This run uses the ASAP7 PDK with modified .lib files. The gates' delay, capacitance and power values were changed, so the results differ from those of the original ASAP7. The other PDK files (.lef, .gds, wire RC) are unchanged.

**src/rtl/gam_weight_update_seq_pkg.sv**
```systemverilog
// Shared types and default sizing for the GAM weight/threshold update engine.
package gam_weight_update_seq_pkg;

  localparam int VECTOR_LEN_DEF = 8;
  localparam int ELEM_W_DEF     = 8;
  localparam int M_W_DEF        = 16;
  localparam int TH_W_DEF       = 32;

  typedef enum logic [1:0] {
    IDLE  = 2'd0,
    DIV   = 2'd1,
    WRITE = 2'd2,
    DONE  = 2'd3
  } gam_upd_state_T;

endpackage

```
**src/rtl/gam_weight_update_seq_if.sv**
```systemverilog
// Request/response bundle between winner search, the update engine and node-memory write-back.
interface gam_weight_update_seq_if #(
  parameter int VECTOR_LEN = gam_weight_update_seq_pkg::VECTOR_LEN_DEF,
  parameter int ELEM_W     = gam_weight_update_seq_pkg::ELEM_W_DEF,
  parameter int M_W        = gam_weight_update_seq_pkg::M_W_DEF,
  parameter int TH_W       = gam_weight_update_seq_pkg::TH_W_DEF
);
  // Both sides use valid/ready: a transfer happens on a rising edge where valid && ready;
  // the producer holds valid and data stable until then, and ready never depends on valid.
  logic                         in_valid;
  logic                         in_ready;
  logic [VECTOR_LEN*ELEM_W-1:0] x_in;
  logic [VECTOR_LEN*ELEM_W-1:0] ws1_in;
  logic [VECTOR_LEN*ELEM_W-1:0] ws2_in;
  logic [M_W-1:0]               ms1_in;
  logic [M_W-1:0]               ms2_in;
  logic [TH_W-1:0]              ths1_in;
  logic [TH_W-1:0]              min1_ed_in;
  logic                         out_valid;
  logic                         out_ready;
  logic [VECTOR_LEN*ELEM_W-1:0] ws1_out;
  logic [VECTOR_LEN*ELEM_W-1:0] ws2_out;
  logic [TH_W-1:0]              ths1_out;

  modport master (
    output in_valid, x_in, ws1_in, ws2_in, ms1_in, ms2_in, ths1_in, min1_ed_in, out_ready,
    input  in_ready, out_valid, ws1_out, ws2_out, ths1_out
  );

  modport slave (
    input  in_valid, x_in, ws1_in, ws2_in, ms1_in, ms2_in, ths1_in, min1_ed_in, out_ready,
    output in_ready, out_valid, ws1_out, ws2_out, ths1_out
  );
endinterface

```
**src/rtl/gam_weight_update_seq_sdiv_iter.sv**
```systemverilog
// gam_sdiv_iter: restoring sign-magnitude divider, one quotient bit per cycle, truncating toward zero.
module gam_sdiv_iter #(
  parameter int DIVIDEND_W = 9,
  parameter int DIVISOR_W  = 16
) (
  input  logic                         clk,
  input  logic                         rst_n,
  input  logic                         start,
  input  logic signed [DIVIDEND_W-1:0] dividend,
  input  logic        [DIVISOR_W-1:0]  divisor,
  output logic signed [DIVIDEND_W-1:0] quotient,
  output logic                         done
);
  localparam int MAG_W = DIVIDEND_W - 1;
  localparam int CNT_W = $clog2(MAG_W + 1);

  logic [DIVIDEND_W-1:0] neg_dividend;
  logic [MAG_W-1:0]      mag_in, dvd_q, dvd_src, qm_q, qm_src;
  logic [DIVISOR_W-1:0]  rem_q, rem_src, rem_n, dsr_q, dsr_src;
  logic [DIVISOR_W:0]    trial, trial_sub;
  logic [CNT_W-1:0]      cnt_q, cnt_src;
  logic                  busy_q, neg_q, step, ge;

  // The start cycle already performs the first step on the port values.
  always_comb begin
    neg_dividend = -dividend;
    mag_in    = dividend[DIVIDEND_W-1] ? neg_dividend[MAG_W-1:0] : dividend[MAG_W-1:0];
    step      = start || busy_q;
    rem_src   = start ? '0 : rem_q;
    dvd_src   = start ? mag_in : dvd_q;
    dsr_src   = start ? divisor : dsr_q;
    qm_src    = start ? '0 : qm_q;
    cnt_src   = start ? '0 : cnt_q;
    trial     = {rem_src, dvd_src[MAG_W-1]};
    trial_sub = trial - {1'b0, dsr_src};
    ge        = (trial >= {1'b0, dsr_src});
    rem_n     = ge ? trial_sub[DIVISOR_W-1:0] : trial[DIVISOR_W-1:0];
    done      = step && (cnt_src == CNT_W'(MAG_W - 1));
  end

  always_ff @(posedge clk) begin
    if (!rst_n) begin
      busy_q <= 1'b0;
      neg_q  <= 1'b0;
      cnt_q  <= '0;
      rem_q  <= '0;
      dvd_q  <= '0;
      dsr_q  <= '0;
      qm_q   <= '0;
    end else if (step) begin
      busy_q <= !done;
      neg_q  <= start ? dividend[DIVIDEND_W-1] : neg_q;
      cnt_q  <= cnt_src + CNT_W'(1);
      rem_q  <= rem_n;
      dvd_q  <= {dvd_src[MAG_W-2:0], 1'b0};
      dsr_q  <= dsr_src;
      qm_q   <= {qm_src[MAG_W-2:0], ge};
    end
  end

  always_comb begin
    quotient = '0;
    if (dsr_q != '0) quotient = neg_q ? -$signed({1'b0, qm_q}) : $signed({1'b0, qm_q});
  end
endmodule

```
**src/rtl/gam_weight_update_seq.sv**
```systemverilog
// GAM learning-path update: W <- W + (X-W)/M per element, Th <- (Th+minED)/2.
// Define GAM_WS2_UPDATE_EN to also update the second-winner vector through its own divider lane.
module gam_weight_update_seq
  import gam_weight_update_seq_pkg::*;
#(
  parameter int VECTOR_LEN = VECTOR_LEN_DEF,
  parameter int ELEM_W     = ELEM_W_DEF,
  parameter int M_W        = M_W_DEF,
  parameter int TH_W       = TH_W_DEF
) (
  input  logic           clk,
  input  logic           rst_n,
  gam_weight_update_seq_if.slave bus,
  output gam_upd_state_T dbg_state
);
  localparam int DW    = ELEM_W + 1;
  localparam int VW    = VECTOR_LEN * ELEM_W;
  localparam int IDX_W = (VECTOR_LEN > 1) ? $clog2(VECTOR_LEN) : 1;

  gam_upd_state_T      state_q, state_d;
  logic                out_valid_q, out_valid_d, div_start_q, div_go;
  logic                accept, write_en, last_elem, publish;
  logic [IDX_W-1:0]    idx_q;
  logic [VW-1:0]       x_q, w1_q, w2_q, ws1_out_q, ws2_out_q;
  logic [M_W-1:0]      ms1_q;
  logic [TH_W-1:0]     ths_q, ths1_out_q;
  logic [TH_W:0]       th_sum;
  logic [ELEM_W-1:0]   x_e, w1_e, upd1;
  logic signed [DW-1:0] diff1, q1;
  logic signed [DW:0]  sum1;
  logic                div1_done;

  always_comb begin
    th_sum = {1'b0, bus.ths1_in} + {1'b0, bus.min1_ed_in};
    x_e    = x_q[idx_q*ELEM_W +: ELEM_W];
    w1_e   = w1_q[idx_q*ELEM_W +: ELEM_W];
    diff1  = $signed({1'b0, x_e}) - $signed({1'b0, w1_e});
    sum1   = $signed({2'b00, w1_e}) + $signed({q1[DW-1], q1});
    // Top two bits of the sum flag underflow (sign) and overflow past the element range.
    upd1   = sum1[DW] ? '0 : (sum1[DW-1] ? '1 : sum1[ELEM_W-1:0]);
  end

  gam_sdiv_iter #(.DIVIDEND_W(DW), .DIVISOR_W(M_W)) u_div1 (
    .clk(clk), .rst_n(rst_n), .start(div_start_q),
    .dividend(diff1), .divisor(ms1_q), .quotient(q1), .done(div1_done)
  );

`ifdef GAM_WS2_UPDATE_EN
  logic [M_W-1:0]       ms2_q;
  logic [ELEM_W-1:0]    w2_e, upd2;
  logic signed [DW-1:0] diff2, q2;
  logic signed [DW:0]   sum2;
  logic                 div2_done;

  always_comb begin
    w2_e  = w2_q[idx_q*ELEM_W +: ELEM_W];
    diff2 = $signed({1'b0, x_e}) - $signed({1'b0, w2_e});
    sum2  = $signed({2'b00, w2_e}) + $signed({q2[DW-1], q2});
    upd2  = sum2[DW] ? '0 : (sum2[DW-1] ? '1 : sum2[ELEM_W-1:0]);
  end

  gam_sdiv_iter #(.DIVIDEND_W(DW), .DIVISOR_W(M_W)) u_div2 (
    .clk(clk), .rst_n(rst_n), .start(div_start_q),
    .dividend(diff2), .divisor(ms2_q), .quotient(q2), .done(div2_done)
  );

  assign div_go = div1_done && div2_done;

  always_ff @(posedge clk) begin
    if (!rst_n) begin
      ms2_q <= '0;
      w2_q  <= '0;
    end else if (accept) begin
      ms2_q <= bus.ms2_in;
      w2_q  <= bus.ws2_in;
    end else if (write_en) begin
      w2_q[idx_q*ELEM_W +: ELEM_W] <= upd2;
    end
  end
`else
  assign div_go = div1_done;

  always_ff @(posedge clk) begin
    if (!rst_n)      w2_q <= '0;
    else if (accept) w2_q <= bus.ws2_in;
  end
`endif

  always_comb begin
    state_d     = state_q;
    out_valid_d = out_valid_q;
    accept      = 1'b0;
    write_en    = 1'b0;
    publish     = 1'b0;
    last_elem   = (idx_q == IDX_W'(VECTOR_LEN - 1));
    case (state_q)
      IDLE: if (bus.in_valid) begin
        accept  = 1'b1;
        state_d = DIV;
      end
      DIV: if (div_go) state_d = WRITE;
      WRITE: begin
        write_en = 1'b1;
        state_d  = last_elem ? DONE : DIV;
      end
      DONE: begin
        // First DONE cycle publishes the results; out_valid follows on that edge.
        if (!out_valid_q) begin
          publish     = 1'b1;
          out_valid_d = 1'b1;
        end else if (bus.out_ready) begin
          out_valid_d = 1'b0;
          state_d     = IDLE;
        end
      end
      default: state_d = IDLE;
    endcase
  end

  always_ff @(posedge clk) begin
    if (!rst_n) begin
      state_q     <= IDLE;
      out_valid_q <= 1'b0;
      div_start_q <= 1'b0;
      idx_q       <= '0;
      x_q         <= '0;
      w1_q        <= '0;
      ms1_q       <= '0;
      ths_q       <= '0;
      ws1_out_q   <= '0;
      ws2_out_q   <= '0;
      ths1_out_q  <= '0;
    end else begin
      state_q     <= state_d;
      out_valid_q <= out_valid_d;
      div_start_q <= (state_d == DIV) && (state_q != DIV);
      if (accept) begin
        idx_q <= '0;
        x_q   <= bus.x_in;
        w1_q  <= bus.ws1_in;
        ms1_q <= bus.ms1_in;
        ths_q <= th_sum[TH_W:1];
      end
      if (write_en) begin
        w1_q[idx_q*ELEM_W +: ELEM_W] <= upd1;
        if (!last_elem) idx_q <= idx_q + IDX_W'(1);
      end
      if (publish) begin
        ws1_out_q  <= w1_q;
        ws2_out_q  <= w2_q;
        ths1_out_q <= ths_q;
      end
    end
  end

  assign bus.in_ready  = (state_q == IDLE);
  assign bus.out_valid = out_valid_q;
  assign bus.ws1_out   = ws1_out_q;
  assign bus.ws2_out   = ws2_out_q;
  assign bus.ths1_out  = ths1_out_q;
  assign dbg_state     = state_q;
endmodule
```
**src/flat_wrapper.sv**
```systemverilog
// flat-port wrapper written by rule: the top's interface ports become plain ports
module gam_weight_update_seq_flat import gam_weight_update_seq_pkg::*;
#(
  parameter int VECTOR_LEN = VECTOR_LEN_DEF,
  parameter int ELEM_W     = ELEM_W_DEF,
  parameter int M_W        = M_W_DEF,
  parameter int TH_W       = TH_W_DEF
)
  (clk, rst_n, dbg_state, bus_in_valid, bus_x_in, bus_ws1_in, bus_ws2_in, bus_ms1_in, bus_ms2_in, bus_ths1_in, bus_min1_ed_in, bus_out_ready, bus_in_ready, bus_out_valid, bus_ws1_out, bus_ws2_out, bus_ths1_out);
  gam_weight_update_seq_if #(.VECTOR_LEN(VECTOR_LEN), .ELEM_W(ELEM_W), .M_W(M_W), .TH_W(TH_W)) bus_i ();
  input  logic clk;
  input  logic rst_n;
  output gam_upd_state_T dbg_state;
  input wire logic [$bits(bus_i.in_valid)-1:0] bus_in_valid;
  input wire logic [$bits(bus_i.x_in)-1:0] bus_x_in;
  input wire logic [$bits(bus_i.ws1_in)-1:0] bus_ws1_in;
  input wire logic [$bits(bus_i.ws2_in)-1:0] bus_ws2_in;
  input wire logic [$bits(bus_i.ms1_in)-1:0] bus_ms1_in;
  input wire logic [$bits(bus_i.ms2_in)-1:0] bus_ms2_in;
  input wire logic [$bits(bus_i.ths1_in)-1:0] bus_ths1_in;
  input wire logic [$bits(bus_i.min1_ed_in)-1:0] bus_min1_ed_in;
  input wire logic [$bits(bus_i.out_ready)-1:0] bus_out_ready;
  output wire logic [$bits(bus_i.in_ready)-1:0] bus_in_ready;
  output wire logic [$bits(bus_i.out_valid)-1:0] bus_out_valid;
  output wire logic [$bits(bus_i.ws1_out)-1:0] bus_ws1_out;
  output wire logic [$bits(bus_i.ws2_out)-1:0] bus_ws2_out;
  output wire logic [$bits(bus_i.ths1_out)-1:0] bus_ths1_out;
  assign bus_i.in_valid = bus_in_valid;
  assign bus_i.x_in = bus_x_in;
  assign bus_i.ws1_in = bus_ws1_in;
  assign bus_i.ws2_in = bus_ws2_in;
  assign bus_i.ms1_in = bus_ms1_in;
  assign bus_i.ms2_in = bus_ms2_in;
  assign bus_i.ths1_in = bus_ths1_in;
  assign bus_i.min1_ed_in = bus_min1_ed_in;
  assign bus_i.out_ready = bus_out_ready;
  assign bus_in_ready = bus_i.in_ready;
  assign bus_out_valid = bus_i.out_valid;
  assign bus_ws1_out = bus_i.ws1_out;
  assign bus_ws2_out = bus_i.ws2_out;
  assign bus_ths1_out = bus_i.ths1_out;
  gam_weight_update_seq #(.VECTOR_LEN(VECTOR_LEN), .ELEM_W(ELEM_W), .M_W(M_W), .TH_W(TH_W)) u_core (.clk(clk), .rst_n(rst_n), .bus(bus_i), .dbg_state(dbg_state));
endmodule
```
**config.mk**
```make
export PLATFORM = asap7
export DESIGN_NAME = gam_weight_update_seq_flat
export DESIGN_NICKNAME = d
export VERILOG_FILES = /design/src/rtl/gam_weight_update_seq_pkg.sv /design/src/rtl/gam_weight_update_seq_if.sv /design/src/rtl/gam_weight_update_seq_sdiv_iter.sv /design/src/rtl/gam_weight_update_seq.sv /design/src/flat_wrapper.sv
export SDC_FILE = /design/constraint.sdc
export NUM_CORES = 1
export LEC_CHECK = 0
export ABC_AREA = 1
export CORE_ASPECT_RATIO = 0.9
export CORE_MARGIN = 1
export CORE_UTILIZATION = 60
export CORNER = TC
export CTS_BUF_LIST = BUFx16f_ASAP7_75t_R
export DETAILED_ROUTE_END_ITERATION = 7
export DONT_BUFFER_PORTS = 1
export PLACE_DENSITY = 0.87
export SLEW_MARGIN = 20
export SYNTH_ARGS = -nofsm -noshare
export SYNTH_HDL_FRONTEND = slang
export SYNTH_SLANG_ARGS = --single-unit
export TC_NLDM_LIB_FILES = /design/modified/asap7sc7p5t_AO_RVT_TT_nldm_211120.lib /design/modified/asap7sc7p5t_INVBUF_RVT_TT_nldm_220122.lib /design/modified/asap7sc7p5t_OA_RVT_TT_nldm_211120.lib /design/modified/asap7sc7p5t_SIMPLE_RVT_TT_nldm_211120.lib /design/modified/asap7sc7p5t_SEQ_RVT_TT_nldm_220123.lib
```
**constraint.sdc**
```tcl
# times in ps, capacitances in fF
create_clock -name clk -period 530 [get_ports clk]
set_clock_uncertainty 15 [all_clocks]
set_input_delay 0 -clock clk [delete_from_list [all_inputs] [get_ports clk]]
set_output_delay 0 -clock clk [all_outputs]
set_load 0.5 [all_outputs]
```
**asap7_excerpts/config.mk**
```make
# From asap7/config.mk (excerpt)
# A value set with ?= is a default, which the design's own settings replace.
export DONT_USE_CELLS          = *x1p*_ASAP7* *xp*_ASAP7*
export DONT_USE_CELLS          += SDF* ICG*
export IO_PLACER_H             ?= M4
export IO_PLACER_V             ?= M5
export PLACE_DENSITY ?= 0.60
export MIN_ROUTING_LAYER       ?= M2
export MIN_CLK_ROUTING_LAYER   ?= M4
export MAX_ROUTING_LAYER       ?= M7
```
**asap7_excerpts/tech.lef**
```lef
# From asap7/lef/asap7_tech_1x_201209.lef (excerpt)
LAYER M1
  TYPE ROUTING ;
  DIRECTION VERTICAL ;
  PITCH 0.036 ;
  WIDTH 0.018 ;
END M1
LAYER M2
  TYPE ROUTING ;
  DIRECTION HORIZONTAL ;
  WIDTH 0.018 ;
  PITCH 0.045 0.036 ;
END M2
LAYER M3
  TYPE ROUTING ;
  DIRECTION VERTICAL ;
  PITCH 0.036 ;
  WIDTH 0.018 ;
END M3
LAYER M4
  TYPE ROUTING ;
  DIRECTION HORIZONTAL ;
  PITCH 0.048 ;
  WIDTH 0.024 ;
END M4
LAYER M5
  TYPE ROUTING ;
  DIRECTION VERTICAL ;
  PITCH 0.048 ;
  WIDTH 0.024 ;
END M5
LAYER M6
  TYPE ROUTING ;
  DIRECTION HORIZONTAL ;
  PITCH 0.064 ;
  WIDTH 0.032 ;
END M6
LAYER M7
  TYPE ROUTING ;
  DIRECTION VERTICAL ;
  PITCH 0.064 ;
  WIDTH 0.032 ;
  TYPE ROUTING ;
  DIRECTION VERTICAL ;
END M7
# From asap7/lef/asap7sc7p5t_28_R_1x_220121a.lef (excerpt)
SITE asap7sc7p5t
  CLASS CORE ;
  SIZE 0.054 BY 0.270 ;
END asap7sc7p5t
```
**asap7_excerpts/setRC.tcl**
```tcl
# From asap7/setRC.tcl (excerpt)
# Resistance in kohm and capacitance in fF, per um of wire. Final timing uses extracted values instead.
set_layer_rc -layer M2 -resistance 4.62311E-02 -capacitance 1.84542E-01
set_layer_rc -layer M3 -resistance 3.63251E-02 -capacitance 1.53955E-01
set_layer_rc -layer M4 -resistance 2.03083E-02 -capacitance 1.89434E-01
set_layer_rc -layer M5 -resistance 1.93005E-02 -capacitance 1.71593E-01
set_layer_rc -layer M6 -resistance 1.18619E-02 -capacitance 1.76146E-01
set_layer_rc -layer M7 -resistance 1.25311E-02 -capacitance 1.47030E-01
set_wire_rc -signal -resistance 3.23151E-02 -capacitance 1.73323E-01
set_wire_rc -clock -resistance 5.13971E-02 -capacitance 1.44549E-01
```
**asap7_excerpts/modified/cells.lib**
```liberty
/* Modified .lib (not the original ASAP7 values) */
/* Excerpt of the modified library that the flow read. It holds, for a selection of cell families,
   the type with the most instances after synthesis of run 1. It also covers part of the worst setup
   path after synthesis of run 1. Delay tables are given for some arcs of that path, cut to the rows
   and columns near its slews and loads. Where several tables fit an arc's edges, the slowest sets
   its delay; tables that set no delay on this path are left out. The other tables are samples, cut
   to their first index points. All files have the units and conditions of the first. Everything
   else is left out. */
/* /design/modified/asap7sc7p5t_AO_RVT_TT_nldm_211120.lib (modified) */
library (asap7sc7p5t_AO_RVT_TT_nldm_211120) {
  delay_model : table_lookup;
  capacitive_load_unit (1,ff);
  leakage_power_unit : "1pW";
  time_unit : "1ps";
  voltage_unit : "1V";
  nom_voltage : 0.7;
  lu_table_template (delay_template_7x7_x1) {
    variable_1 : input_net_transition;
    variable_2 : total_output_net_capacitance;
  }
  cell (AO21x1_ASAP7_75t_R) {
    area : 0.08748;
    leakage_power () {
      value : 109.2;
    }
    pin (Y) {
      direction : output;
      function : "(A1 * A2) + (B)";
      timing () {
        related_pin : "A2";
        timing_sense : positive_unate;
        timing_type : combinational;
        cell_fall (delay_template_7x7_x1) {
          index_1 ("20, 40, 80");
          index_2 ("0.72, 1.44, 2.88");
          values ( \
            "24.0388, 27.1409, 32.5149", \
            "29.1244, 32.3597, 37.9208", \
            "36.1886, 39.5328, 45.1686" \
          );
        }
      }
    }
    pin (A1) {
      direction : input;
      capacitance : 0.472621;
    }
    pin (A2) {
      direction : input;
      capacitance : 0.484517;
    }
    pin (B) {
      direction : input;
      capacitance : 0.485126;
    }
  }
}
/* /design/modified/asap7sc7p5t_INVBUF_RVT_TT_nldm_220122.lib (modified) */
library (asap7sc7p5t_INVBUF_RVT_TT_nldm_211120) {
  lu_table_template (delay_template_7x7_x1) {
    variable_1 : input_net_transition;
    variable_2 : total_output_net_capacitance;
  }
  cell (BUFx12f_ASAP7_75t_R) {
    area : 0.26244;
    pin (Y) {
      direction : output;
      function : "A";
      timing () {
        related_pin : "A";
        timing_sense : positive_unate;
        timing_type : combinational;
        cell_fall (delay_template_7x7_x1) {
          index_1 ("5, 10, 20, 40");
          index_2 ("5.76, 11.52, 23.04");
          values ( \
            "13.0025, 14.8909, 18.041", \
            "14.4971, 16.3906, 19.5562", \
            "17.298, 19.1846, 22.3282", \
            "22.071, 24.0199, 27.2505" \
          );
        }
      }
    }
    pin (A) {
      direction : input;
      capacitance : 2.06173;
    }
  }
  cell (BUFx2_ASAP7_75t_R) {
    area : 0.0729;
    leakage_power () {
      value : 88.6769;
    }
    pin (Y) {
      direction : output;
      function : "A";
    }
    pin (A) {
      direction : input;
      capacitance : 0.470166;
    }
  }
  cell (INVx1_ASAP7_75t_R) {
    area : 0.04374;
    leakage_power () {
      value : 43.9966;
    }
    pin (Y) {
      direction : output;
      function : "!A";
      timing () {
        related_pin : "A";
        timing_sense : negative_unate;
        timing_type : combinational;
        cell_fall (delay_template_7x7_x1) {
          index_1 ("5, 10, 20, 40");
          index_2 ("1.44, 2.88");
          values ( \
            "5.96132, 9.28545", \
            "7.21332, 10.5341", \
            "9.49575, 13.0652", \
            "12.654, 17.4541" \
          );
        }
      }
    }
    pin (A) {
      direction : input;
      capacitance : 0.508341;
    }
  }
}
/* /design/modified/asap7sc7p5t_OA_RVT_TT_nldm_211120.lib (modified) */
library (asap7sc7p5t_OA_RVT_TT_nldm_211120) {
  lu_table_template (delay_template_7x7_x1) {
    variable_1 : input_net_transition;
    variable_2 : total_output_net_capacitance;
  }
  power_lut_template (power_template_7x7_x1) {
    variable_1 : input_transition_time;
    variable_2 : total_output_net_capacitance;
  }
  cell (OA211x2_ASAP7_75t_R) {
    area : 0.11664;
    leakage_power () {
      value : 71.3007;
    }
    pin (Y) {
      direction : output;
      function : "(A1 * B * C) + (A2 * B * C)";
      internal_power () {
        related_pin : "C";
        when : "(!A1 * A2 * B)";
        rise_power (power_template_7x7_x1) {
          index_1 ("5, 10, 20");
          index_2 ("1.44, 2.88, 5.76");
          values ( \
            "0.198872, 0.205404, 0.21375", \
            "0.196789, 0.203468, 0.212388", \
            "0.195305, 0.201472, 0.209856" \
          );
        }
      }
    }
    pin (A1) {
      direction : input;
      capacitance : 0.502735;
    }
    pin (A2) {
      direction : input;
      capacitance : 0.532415;
    }
    pin (B) {
      direction : input;
      capacitance : 0.405626;
    }
    pin (C) {
      direction : input;
      capacitance : 0.416588;
    }
  }
  cell (OAI21x1_ASAP7_75t_R) {
    area : 0.11664;
    pin (Y) {
      direction : output;
      function : "(!A1 * !A2) + (!B)";
      timing () {
        related_pin : "A1";
        timing_sense : negative_unate;
        timing_type : combinational;
        cell_rise (delay_template_7x7_x1) {
          index_1 ("5, 10");
          index_2 ("0.72, 1.44, 2.88");
          values ( \
            "6.92217, 8.83154, 12.6209", \
            "7.93856, 9.86709, 13.6804" \
          );
        }
      }
    }
    pin (A1) {
      direction : input;
      capacitance : 1.14577;
    }
    pin (A2) {
      direction : input;
      capacitance : 0.981072;
    }
    pin (B) {
      direction : input;
      capacitance : 1.28821;
    }
  }
}
/* /design/modified/asap7sc7p5t_SIMPLE_RVT_TT_nldm_211120.lib (modified) */
library (asap7sc7p5t_SIMPLE_RVT_TT_nldm_211120) {
  lu_table_template (delay_template_7x7_x1) {
    variable_1 : input_net_transition;
    variable_2 : total_output_net_capacitance;
  }
  power_lut_template (power_template_7x7_x1) {
    variable_1 : input_transition_time;
    variable_2 : total_output_net_capacitance;
  }
  cell (AND2x2_ASAP7_75t_R) {
    area : 0.08748;
    leakage_power () {
      value : 70.3994;
    }
    pin (Y) {
      direction : output;
      function : "(A * B)";
      timing () {
        related_pin : "A";
        timing_sense : positive_unate;
        timing_type : combinational;
        cell_rise (delay_template_7x7_x1) {
          index_1 ("5, 10, 20");
          index_2 ("1.44, 2.88, 5.76");
          values ( \
            "21.5838, 25.5638, 32.4787", \
            "22.9292, 26.8972, 33.8388", \
            "25.4934, 29.4546, 36.3784" \
          );
        }
      }
    }
    pin (A) {
      direction : input;
      capacitance : 0.483326;
    }
    pin (B) {
      direction : input;
      capacitance : 0.526322;
    }
  }
  cell (FAx1_ASAP7_75t_R) {
    area : 0.20412;
    leakage_power () {
      value : 99.7288;
    }
    pin (CON) {
      direction : output;
      function : "(!A * !B) + (!A * !CI) + (!B * !CI)";
      timing () {
        related_pin : "CI";
        timing_sense : negative_unate;
        timing_type : combinational;
        when : "(!A * B)";
        cell_rise (delay_template_7x7_x1) {
          index_1 ("5, 10, 20, 40");
          index_2 ("0.72, 1.44, 2.88, 5.76");
          values ( \
            "20.5674, 27.0383, 39.7157, 64.8276", \
            "22.2803, 28.7241, 41.412, 66.7595", \
            "25.6302, 32.1709, 44.8414, 70.1442", \
            "32.7258, 39.4981, 52.1747, 77.3176" \
          );
        }
      }
    }
    pin (SN) {
      direction : output;
      function : "(A * B * !CI) + (A * !B * CI) + (!A * B * CI) + (!A * !B * !CI)";
    }
    pin (A) {
      direction : input;
      capacitance : 1.91831;
    }
    pin (B) {
      direction : input;
      capacitance : 2.09655;
    }
    pin (CI) {
      direction : input;
      capacitance : 1.56918;
    }
  }
  cell (NAND2x1_ASAP7_75t_R) {
    area : 0.08748;
    leakage_power () {
      value : 52.0042;
    }
    pin (Y) {
      direction : output;
      function : "(!A) + (!B)";
      timing () {
        related_pin : "A";
        timing_sense : negative_unate;
        timing_type : combinational;
        cell_fall (delay_template_7x7_x1) {
          index_1 ("10, 20");
          index_2 ("1.44, 2.88, 5.76");
          values ( \
            "7.11139, 9.8202, 15.18", \
            "8.54159, 11.432, 16.8122" \
          );
        }
      }
      internal_power () {
        related_pin : "B";
        rise_power (power_template_7x7_x1) {
          index_1 ("5, 10");
          index_2 ("0.72, 1.44");
          values ( \
            "0.20359, 0.211688", \
            "0.19558, 0.201926" \
          );
        }
      }
    }
    pin (A) {
      direction : input;
      capacitance : 0.70303;
    }
    pin (B) {
      direction : input;
      capacitance : 0.703135;
    }
  }
  cell (NOR2x1_ASAP7_75t_R) {
    area : 0.08748;
    leakage_power () {
      value : 52.5202;
    }
    pin (Y) {
      direction : output;
      function : "(!A * !B)";
      timing () {
        related_pin : "A";
        timing_sense : negative_unate;
        timing_type : combinational;
        cell_rise (delay_template_7x7_x1) {
          index_1 ("5, 10");
          index_2 ("0.72, 1.44");
          values ( \
            "6.7422, 8.78036", \
            "7.83449, 9.88874" \
          );
        }
      }
    }
    pin (A) {
      direction : input;
      capacitance : 0.86117;
    }
    pin (B) {
      direction : input;
      capacitance : 0.874775;
    }
  }
  cell (OR3x1_ASAP7_75t_R) {
    area : 0.08748;
    leakage_power () {
      value : 45.4418;
    }
    pin (Y) {
      direction : output;
      function : "(A) + (B) + (C)";
      timing () {
        related_pin : "C";
        timing_sense : positive_unate;
        timing_type : combinational;
        cell_fall (delay_template_7x7_x1) {
          index_1 ("10, 20");
          index_2 ("1.44, 2.88");
          values ( \
            "31.0373, 36.69", \
            "33.0166, 38.6459" \
          );
        }
      }
    }
    pin (A) {
      direction : input;
      capacitance : 0.567849;
    }
    pin (B) {
      direction : input;
      capacitance : 0.53094;
    }
    pin (C) {
      direction : input;
      capacitance : 0.531214;
    }
  }
  cell (XOR2x2_ASAP7_75t_R) {
    area : 0.16038;
    leakage_power () {
      value : 117.255;
    }
    pin (Y) {
      direction : output;
      function : "(A * !B) + (!A * B)";
      timing () {
        related_pin : "A";
        timing_sense : positive_unate;
        timing_type : combinational;
        when : "!B";
        cell_rise (delay_template_7x7_x1) {
          index_1 ("5, 10, 20");
          index_2 ("1.44, 2.88, 5.76");
          values ( \
            "17.022, 19.9089, 24.8565", \
            "17.9134, 20.7983, 25.7458", \
            "19.5663, 22.4377, 27.368" \
          );
        }
      }
    }
    pin (A) {
      direction : input;
      capacitance : 0.837962;
    }
    pin (B) {
      direction : input;
      capacitance : 0.884548;
    }
  }
}
/* /design/modified/asap7sc7p5t_SEQ_RVT_TT_nldm_220123.lib (modified) */
library (asap7sc7p5t_SEQ_RVT_TT_nldm_220123) {
  lu_table_template (delay_template_7x7) {
    variable_1 : input_net_transition;
    variable_2 : total_output_net_capacitance;
  }
  power_lut_template (passive_power_template_7x1) {
    variable_1 : input_transition_time;
  }
  cell (DFFHQNx1_ASAP7_75t_R) {
    area : 0.2916;
    leakage_power () {
      value : 101.084;
    }
    pin (QN) {
      direction : output;
      function : "IQN";
      timing () {
        related_pin : "CLK";
        timing_sense : non_unate;
        timing_type : rising_edge;
        cell_fall (delay_template_7x7) {
          index_1 ("5, 10, 20");
          index_2 ("1.44, 2.88");
          values ( \
            "49.1102, 57.1766", \
            "50.7955, 58.8626", \
            "53.9702, 62.0357" \
          );
        }
      }
    }
    pin (CLK) {
      direction : input;
      capacitance : 0.351305;
      internal_power () {
        when : "(!D * !QN)";
        fall_power (passive_power_template_7x1) {
          index_1 ("5, 10");
          values ( \
            "0.872232, 0.867016" \
          );
        }
      }
    }
    pin (D) {
      direction : input;
      capacitance : 0.413528;
    }
    ff (IQN,IQNN) {
      clocked_on : "CLK";
      next_state : "!D";
    }
  }
}
```
The following results are with the modified .lib, not the original.
; Cells and area after synthesis of run 1, for the excerpt's cell types
[synth_cell_usage]
columns = cell, n, total_area_um2
row1 = NAND2x1, 630, 55.112
row2 = INVx1, 598, 26.157
row3 = DFFHQNx1, 460, 134.136
row4 = OA211x2, 311, 36.275
row5 = AO21x1, 257, 22.482
row6 = NOR2x1, 166, 14.522
row7 = BUFx2, 163, 11.883
row8 = OAI21x1, 154, 17.963
row9 = OR3x1, 57, 4.986
row10 = XOR2x2, 48, 7.698
row11 = AND2x2, 48, 4.199
row12 = FAx1, 11, 2.245
row13 = BUFx12f, 10, 2.624
row14 = other types (25), 355, 43.740
row15 = all cells, 3268, 384.023

; Worst setup path after synthesis of run 1, arc by arc
; No wires, ideal clock.
[synth_launch]
kind = register to register
launch_clk_at_ps = 0.0
[synth_arcs]
columns = cell, arc, edge_in_out, input_transition_ps, fanout, load_fF, cell_delay_ps, out_arrival_ps
row1 = DFFHQNx1, CLK to QN, rise to fall, 0.0, 1, 2.06, 50.9, 50.9
row2 = BUFx12f, A to Y, fall to fall, 28.4, 5, 8.28, 20.1, 71.0
row3 = BUFx12f, A to Y, fall to fall, 8.6, 10, 12.68, 16.3, 87.3
row4 = BUFx12f, A to Y, fall to fall, 10.4, 10, 8.51, 15.5, 102.8
row5 = NOR2x1, A to Y, fall to rise, 8.2, 1, 1.15, 8.7, 111.5
row6 = OAI21x1, A1 to Y, rise to fall, 13.9, 2, 1.56, 8.1, 119.6
row7 = NAND3x1, B to Y, fall to rise, 12.0, 1, 0.70, 9.5, 129.1
row8 = NAND2x1, A to Y, rise to fall, 14.7, 4, 2.92, 10.7, 139.7
row9 = OR3x1, C to Y, fall to fall, 14.5, 3, 2.52, 36.1, 175.9
row10 = AO21x1, A2 to Y, fall to fall, 22.9, 1, 0.40, 23.4, 199.3
row11 = OA211x2, B to Y, fall to fall, 8.2, 1, 1.13, 23.7, 222.9
row12 = OAI21x1, A1 to Y, fall to rise, 9.7, 1, 0.51, 7.3, 230.2
row13 = INVx1, A to Y, rise to fall, 8.7, 1, 1.57, 7.2, 237.4
row14 = FAx1, CI to CON, fall to rise, 9.1, 1, 0.51, 20.1, 257.5
row15 = INVx1, A to Y, rise to fall, 34.5, 1, 1.57, 12.2, 269.7
row16 = FAx1, CI to CON, fall to rise, 13.4, 1, 0.51, 21.5, 291.2
row17 = INVx1, A to Y, rise to fall, 35.1, 1, 1.57, 12.3, 303.5
row18 = FAx1, CI to CON, fall to rise, 13.5, 2, 1.53, 30.7, 334.2
row19 = NOR2x1, A to Y, rise to fall, 52.6, 8, 3.90, 24.8, 359.0
row20 = AO21x1, B to Y, fall to fall, 28.2, 6, 2.80, 35.5, 394.5
row21 = AO21x1, B to Y, fall to fall, 24.0, 2, 0.93, 27.2, 421.7
row22 = AO21x1, A1 to Y, fall to fall, 11.9, 1, 0.47, 21.3, 443.0
row23 = AO21x1, A1 to Y, fall to fall, 8.5, 1, 0.51, 20.4, 463.5
row24 = INVx1, A to Y, fall to rise, 8.8, 1, 0.41, 5.0, 468.5
[synth_path_end]
t_arrival_ps = 468.5
t_required_ps = 504.2
setup_slack_ps = 35.7

The following results are with the modified .lib, not the original.
==> results.sh, run 1 <==
export IMPL_status="complete, but fails checks"
export IMPL_violations="negative hold slack, max-slew violations, negative setup slack"
export IMPL_period_minus_slack_ps=556
export IMPL_rows=88
export IMPL_avgSynthCellArea_um2=0.118
export IMPL_grt_pass1_vias=28200
export IMPL_wl_m3_mm=6.58
export IMPL_maxSlewViolCount=19
export IMPL_yosys_top_cells_count="NAND2x1 (630), INVx1 (598), DFFHQNx1 (460), OA211x2 (311), AO21x1 (257)"
export IMPL_fmax_mhz=1800
export IMPL_drive_gt1_frac=0.445
export IMPL_rsz0062_at_grt="true"
export IMPL_synth_comb_area_leader="simple AND/OR/NAND/NOR gates"
export IMPL_core_um2=633
export IMPL_ys_seq_area_frac=0.349
export IMPL_pre_cts_slack_ps=17.4
export IMPL_wl_m2_mm=3.30
export IMPL_synth_flop_cell="DFFHQNx1"
export IMPL_arrival_ps=592
export IMPL_cts_buffers=24
export IMPL_clkSinkCount=460
export IMPL_p_per_area_nw_per_um2=7780
export IMPL_synth_compound_area_frac=0.236
export IMPL_cts_root_buf="BUFx16f"
export IMPL_die_h_um=26
export IMPL_clk_latency_ps=64
export IMPL_detailed_place_hpwl_mm=6.44
export IMPL_hold_violations=3
export IMPL_synth_top_cell_by_area="DFFHQNx1"
export IMPL_fin_crit_sh=1.05
export IMPL_synthSimpleGateAreaFrac=0.268
export IMPL_worstSetupEndpointType="flip-flop"
export IMPL_slew_headroom=-0.0502
export IMPL_yosys_warnings=1
export IMPL_dieArea_um2=745
export IMPL_hold_path_class="input port to flip-flop"
export IMPL_crit_required_ps=566
export IMPL_synthArstFlopShare=0
export IMPL_grt_overflow=0
export IMPL_cts_tree="built"
export IMPL_syn_nets=3571
export IMPL_nets=4798
export IMPL_leakagePower_nw=263
export IMPL_worstMarginPinSlew_ps=336
export IMPL_ys_ff_latch=460
export IMPL_yosys_area_top_type_share=0.349
export IMPL_diodes=0
export IMPL_startpoint_type="flip-flop"
export IMPL_stdcell_count=4734
export IMPL_synth_top_cells_by_area="DFFHQNx1 (35%), NAND2x1 (14%), OA211x2 (9.4%)"
export IMPL_ant_nets=0
export IMPL_worst_hold_slack_ps=-2.53
export IMPL_setup_violations_final=60
export IMPL_htreeDepth=1
export IMPL_routabilityCongestion=0.617
export IMPL_netlist_instances=3268
export IMPL_cap_viol_max_count=0
export IMPL_die_w_um=28.7
export IMPL_ioPinCount=456
export IMPL_ir_drop_mv=6.78
export IMPL_fin_ws_ps=-25.5
export IMPL_grt_total_usage=0.154
export IMPL_setup_tns_final_ps=-820
export IMPL_placed_cells=3345
export IMPL_worstPathMaxFanout=26
export IMPL_wl_m4_mm=1.98
export IMPL_syn_cell_area_um2=384
export IMPL_final_util=0.772
export IMPL_grt_max_degree=360
export IMPL_path_clk_slew_ps=16
export IMPL_path_class="flip-flop to flip-flop"
export IMPL_drc=0
export IMPL_synth_most_common_cell="NAND2x1"
export IMPL_synth_xor_area_frac=0.0243
export IMPL_finalWirelength_mm=13.0
export IMPL_post_drt_wl_per_cell_um=2.74
export IMPL_vias_per_cell=7.66
export IMPL_synth_cell_type_count=38
export IMPL_area_growth_pct=27.2
export IMPL_vias=36300
export IMPL_grt_pass1_wl_mm=14.9
export IMPL_io_buffers=0
export IMPL_synthAdderAreaFrac=0.00585
export IMPL_initial_core_util=0.607
export IMPL_cts_max_path_buffers=3
export IMPL_drt_pass1_iter_count=5
export IMPL_drtIter0Drc=1046
-- placed cells by master (no fill, tap or decap), types with 3 or more instances in the layout --
| cell | n |
|---|---|
| OR2x2 | 35 |
| OAI22x1 | 13 |
| XNOR2x2 | 8 |
| NAND2x2 | 27 |
| BUFx6f | 11 |
| INVx6 | 3 |
| AO22x1 | 8 |
| NAND3x1 | 75 |
| OA21x2 | 36 |
| INVx2 | 33 |
| AOI21x1 | 26 |
| FAx1 | 11 |
| AND4x1 | 4 |
| XOR2x2 | 48 |
| INVx4 | 7 |
| AO221x1 | 14 |
| BUFx3 | 60 |
| OAI21x1 | 154 |
| AO21x1 | 255 |
| NAND2x1 | 630 |
| NOR2x2 | 11 |
| AND3x1 | 32 |
| OA22x2 | 8 |
| OA211x2 | 311 |
| BUFx2 | 1317 |
| BUFx16f | 29 |
| AND2x2 | 48 |
| AO32x1 | 8 |
| INVx1 | 593 |
| DFFHQNx1 | 457 |
| NOR2x1 | 165 |
| OR3x1 | 57 |
| DFFHQNx2 | 3 |
-- logic make-up after synthesis --
kind of cell | count (synthesis)
and+or+nand+nor | 1086
xor gates and xnor gates | 58
adders and majority gates | 11
DFF | 460
buffers and inverters | 817
AOI/OAI and AO/OA | 836
-- flip-flops by register name (all words and copies together), names as in the netlist --
signal                cells
u_core.bus.ws1_out       64
u_core.bus.ws2_out       64
u_core.w1_q              64
u_core.w2_q              64
u_core.x_q               64
u_core.bus.ths1_out      32
u_core.ths_q             32
u_core.ms1_q             16
u_core.u_div1.dsr_q      16
u_core.u_div1.rem_q      16
u_core.u_div1.qm_q        8
u_core.u_div1.dvd_q       7
u_core.u_div1.cnt_q       4
u_core.idx_q              3
u_core.dbg_state          2
u_core.bus.out_valid      1
u_core.div_start_q        1
u_core.u_div1.busy_q      1
u_core.u_div1.neg_q       1
-- metrics by stage --
stage,cell area [um^2],power (W)
finish,488,0.00380
global route,488,0.00386
CTS,438,0.00359
detailed placement,379,0.00269
global placement,379,0.00268
floorplan,384,0.00266
-- critical path, cell delays in order, from the launching register on --
cell and delay [ps]:
DFFHQNx2 73, BUFx10 31, NAND2x2 13, INVx1 10
NAND2x1 6, NAND2x1 12, NOR2x1 10, NAND2x1 8
AO21x1 24, INVx1 7, AO21x1 24, OAI21x1 10
INVx2 6, FAx1 23, INVx1 15, FAx1 27
INVx1 16, FAx1 38, NOR2x1 28, AO21x1 40
INVx1 17, BUFx3 22, OAI21x1 9, BUFx2 18
AO21x1 22, INVx1 7
-- final timing paths --
path	from	end	slack [ps]	depth (start not counted)
worst min register to register	u_core.u_div1.rem_q[0]	u_core.u_div1.rem_q[0]	40	3
worst max register to register	u_core.idx_q[1]	u_core.w1_q[58]	-26	25
worst min-delay path	bus_ws1_in[57]	u_core.w1_q[57]	-3	7
worst max-delay path	u_core.idx_q[1]	u_core.w1_q[58]	-26	25
-- routing by layer --
metal / up-vias / share of wire / GRT usage
M5: 33 / 0.084 / 0.0466
M6: 8 / 0.0015 / 0
M1: 12800 / - / -
M4: 994 / 0.15 / 0.0582
M3: 4168 / 0.51 / 0.326
M2: 18200 / 0.25 / 0.319
M7: - / 0.0019 / 0
-- power by group --
part           internal (W)  leakage, nW  switching [W]
clock network      0.000466         9.51       0.000321
logic              0.000716          208       0.000532
registers           0.00171         45.2      0.0000585
total               0.00289          263       0.000912
-- timing repair --
| action | in CTS | in global routing |
|---|---|---|
| setup endpoints to repair | 0 | 62 |
| setup buffers | 0 | 21 |
| endpoints found under the hold margin | 437 | 228 |
| hold buffers | 681 | 639 |
-- cell type report --
| cell class | instances | area (um^2) |
|---|---|---|
| Clock buffer | 25 | 8.02 |
| Clock inverter | 19 | 1.56 |
| Fill cell | 2248 | 144 |
| Inverter | 621 | 27.8 |
| Multi-Input combinational cell | 1992 | 206 |
| Sequential cell | 460 | 134 |
| Tap cell | 221 | 6.44 |
| Timing Repair Buffer | 1396 | 105 |
No activity file was read; power rests on OpenSTA's default activity.
==> inputs of run 2 (changes only) <==
Settings changed: CORE_UTILIZATION 60 to 30, PLACE_DENSITY 0.87 to 0.55.
The following results are with the modified .lib, not the original.
==> results.sh, run 2 (synthesis results as in run 1) <==
export IMPL_status="complete, but fails checks"
export IMPL_violations="negative hold slack"
export IMPL_final_common_cell="BUFx2"
export IMPL_vias=32300
export IMPL_drtIter0Drc=601
export IMPL_startpoint_type="flip-flop"
export IMPL_path_cells="BUFx6f -> BUFx6f -> NOR2x1 -> OAI21x1 -> NAND3x1 -> NAND2x2 -> OR3x1 -> AO21x1 -> OA211x2 -> OAI21x1 -> INVx2 -> FAx1 -> INVx1 -> FAx1 -> INVx1 -> FAx1 -> NOR2x1 -> AO21x2 -> AO21x1 -> BUFx2 -> AO21x1 -> BUFx2 -> INVx1"
export IMPL_detailed_place_hpwl_mm=7.76
export IMPL_r2r_slack_ps=12
export IMPL_r2r_end="u_core.w1_q[35]"
export IMPL_path_class="flip-flop to flip-flop"
export IMPL_io_buffers=0
export IMPL_worstMarginPinSlew_ps=197
export IMPL_initial_core_util=0.302
export IMPL_holdPathStages=4
export IMPL_cp_num_buf_inv=8
export IMPL_rr_worst_depth=23
export IMPL_fillers=6133
export IMPL_rsz0062_at_grt="true"
export IMPL_crit_required_ps=566
export IMPL_placed_cells=3443
export IMPL_pre_cts_slack_ps=21.7
export IMPL_ant_nets=0
export IMPL_ir_drop_mv=3.47
export IMPL_path_clk_slew_ps=14
export IMPL_cts_root_buf="BUFx16f"
export IMPL_htreeDepth=1
export IMPL_setup_tns_final_ps=0
export IMPL_fin_ws_ps=12.5
export IMPL_stdcell_count=4895
export IMPL_grt_max_degree=317
export IMPL_setup_violations_final=0
export IMPL_max_stage_delay_ps=61
export IMPL_clk_latency_ps=64
export IMPL_period_minus_slack_ps=518
export IMPL_fin_crit_sh=0.976
export IMPL_final_util=0.393
export IMPL_diodes=0
export IMPL_drive_gt1_frac=0.455
export IMPL_clkSinkCount=460
export IMPL_dieArea_um2=1430
export IMPL_r2r_start="u_core.idx_q[0]"
export IMPL_drt_pass1_iter_count=6
export IMPL_drc=0
export IMPL_p_per_area_nw_per_um2=7840
export IMPL_vias_per_cell=6.60
export IMPL_hold_path_class="input port to flip-flop"
export IMPL_leakagePower_nw=270
export IMPL_hold_violations=1
export IMPL_cp_top_family="compound AO/OA/AOI/OAI gates"
export IMPL_fmax_mhz=1930
export IMPL_nets=4864
export IMPL_cts_tree="built"
export IMPL_die_h_um=35.9
export IMPL_maxSlewViolCount=0
export IMPL_arrival_ps=554
export IMPL_layout_common_cells="BUFx2 (1,362), NAND2x1 (628), INVx1 (589)"
export IMPL_core_um2=1270
export IMPL_grt_pass1_vias=26600
export IMPL_finalWirelength_mm=11.2
export IMPL_worstSetupEndpointType="flip-flop"
export IMPL_cp_slowest_cell="DFFHQNx2"
export IMPL_routabilityCongestion=0.590
export IMPL_die_w_um=39.7
export IMPL_area_growth_pct=29.9
export IMPL_ioPinCount=456
export IMPL_worst_hold_slack_ps=-2.79
export IMPL_worstHoldStart="rst_n"
export IMPL_slew_headroom=0.384
export IMPL_grt_overflow=0
export IMPL_cap_viol_max_count=0
export IMPL_worstPathMaxFanout=8
export IMPL_rows=125
export IMPL_post_drt_wl_per_cell_um=2.30
export IMPL_cts_buffers=28
export IMPL_grt_total_usage=0.0863
export IMPL_hold_end="u_core.bus.ths1_out[1]"
export IMPL_grt_pass1_wl_mm=15.4
export IMPL_cts_max_path_buffers=3
run 2: final cells by class:
cell class | instances | area, um^2 | area share
Sequential cell | 460 | 134 | 0.269
Clock inverter | 20 | 1.60 | 0.00322
Clock buffer | 31 | 9.94 | 0.0199
Multi-Input combinational cell | 1991 | 205 | 0.412
Tap cell | 313 | 9.13 | 0.0183
Inverter | 621 | 28.1 | 0.0564
Timing Repair Buffer | 1459 | 110 | 0.221
run 2: timing repair:
item	CTS	global route
endpoints found under the setup margin	0	46
setup buffers	0	31
hold buffers	701	684
endpoints found under the hold margin	437	234
run 2: worst max path at each step:
| stage | from | cells past startpoint | to |
|---|---|---|---|
| 2_1_floorplan | u_core.idx_q[0] | 23 | u_core.w1_q[47] |
| 3_3_place_gp | u_core.u_div1.dsr_q[4] | 24 | u_core.w1_q[48] |
| 3_5_place_dp | u_core.idx_q[0] | 23 | u_core.w1_q[60] |
| 4_1_cts | u_core.u_div1.dsr_q[4] | 24 | u_core.w1_q[25] |
| 5_1_grt | u_core.idx_q[0] | 23 | u_core.w1_q[35] |
| 6_report | u_core.idx_q[0] | 23 | u_core.w1_q[35] |
run 2: power breakdown:
group / leakage, nW / internal [W] / switching (W) / total, W
Sequential: 45.2 / 0.00171 / 0.0000531 / 0.00177
Clock: 11.5 / 0.000571 / 0.000333 / 0.000904
Combinational: 214 / 0.000735 / 0.000505 / 0.00124
Total: 270 / 0.00302 / 0.000891 / 0.00391
run 2: worst register-to-register path: stages, from the launching register on:
cell      delay, ps
DFFHQNx2         61
BUFx6f           23
BUFx6f           18
NOR2x1            8
OAI21x1          10
NAND3x1          10
NAND2x2           9
OR3x1            30
AO21x1           23
OA211x2          24
OAI21x1           9
INVx2             6
FAx1             21
INVx1            14
FAx1             24
INVx1            15
FAx1             36
NOR2x1           28
AO21x2           40
AO21x1           29
BUFx2            17
AO21x1           20
BUFx2            15
INVx1             4
run 2: routing by layer:
layer	wire, um	GRT usage	up-vias	part of all wire
M1	-	-	13000	-
M2	4000	0.183	17300	0.36
M3	5730	0.180	1613	0.51
M4	947	0.0284	456	0.084
M5	557	0.0274	2	0.050
M6	0	0	2	0
M7	0	0.0000770	-	0
run 2: through the flow:
stage | instance area [um^2] | power (W)
after global routing | 499 | 0.00400
after floorplan | 384 | 0.00266
after detailed placement | 382 | 0.00271
final | 499 | 0.00391
after CTS | 445 | 0.00376
after global placement | 382 | 0.00271
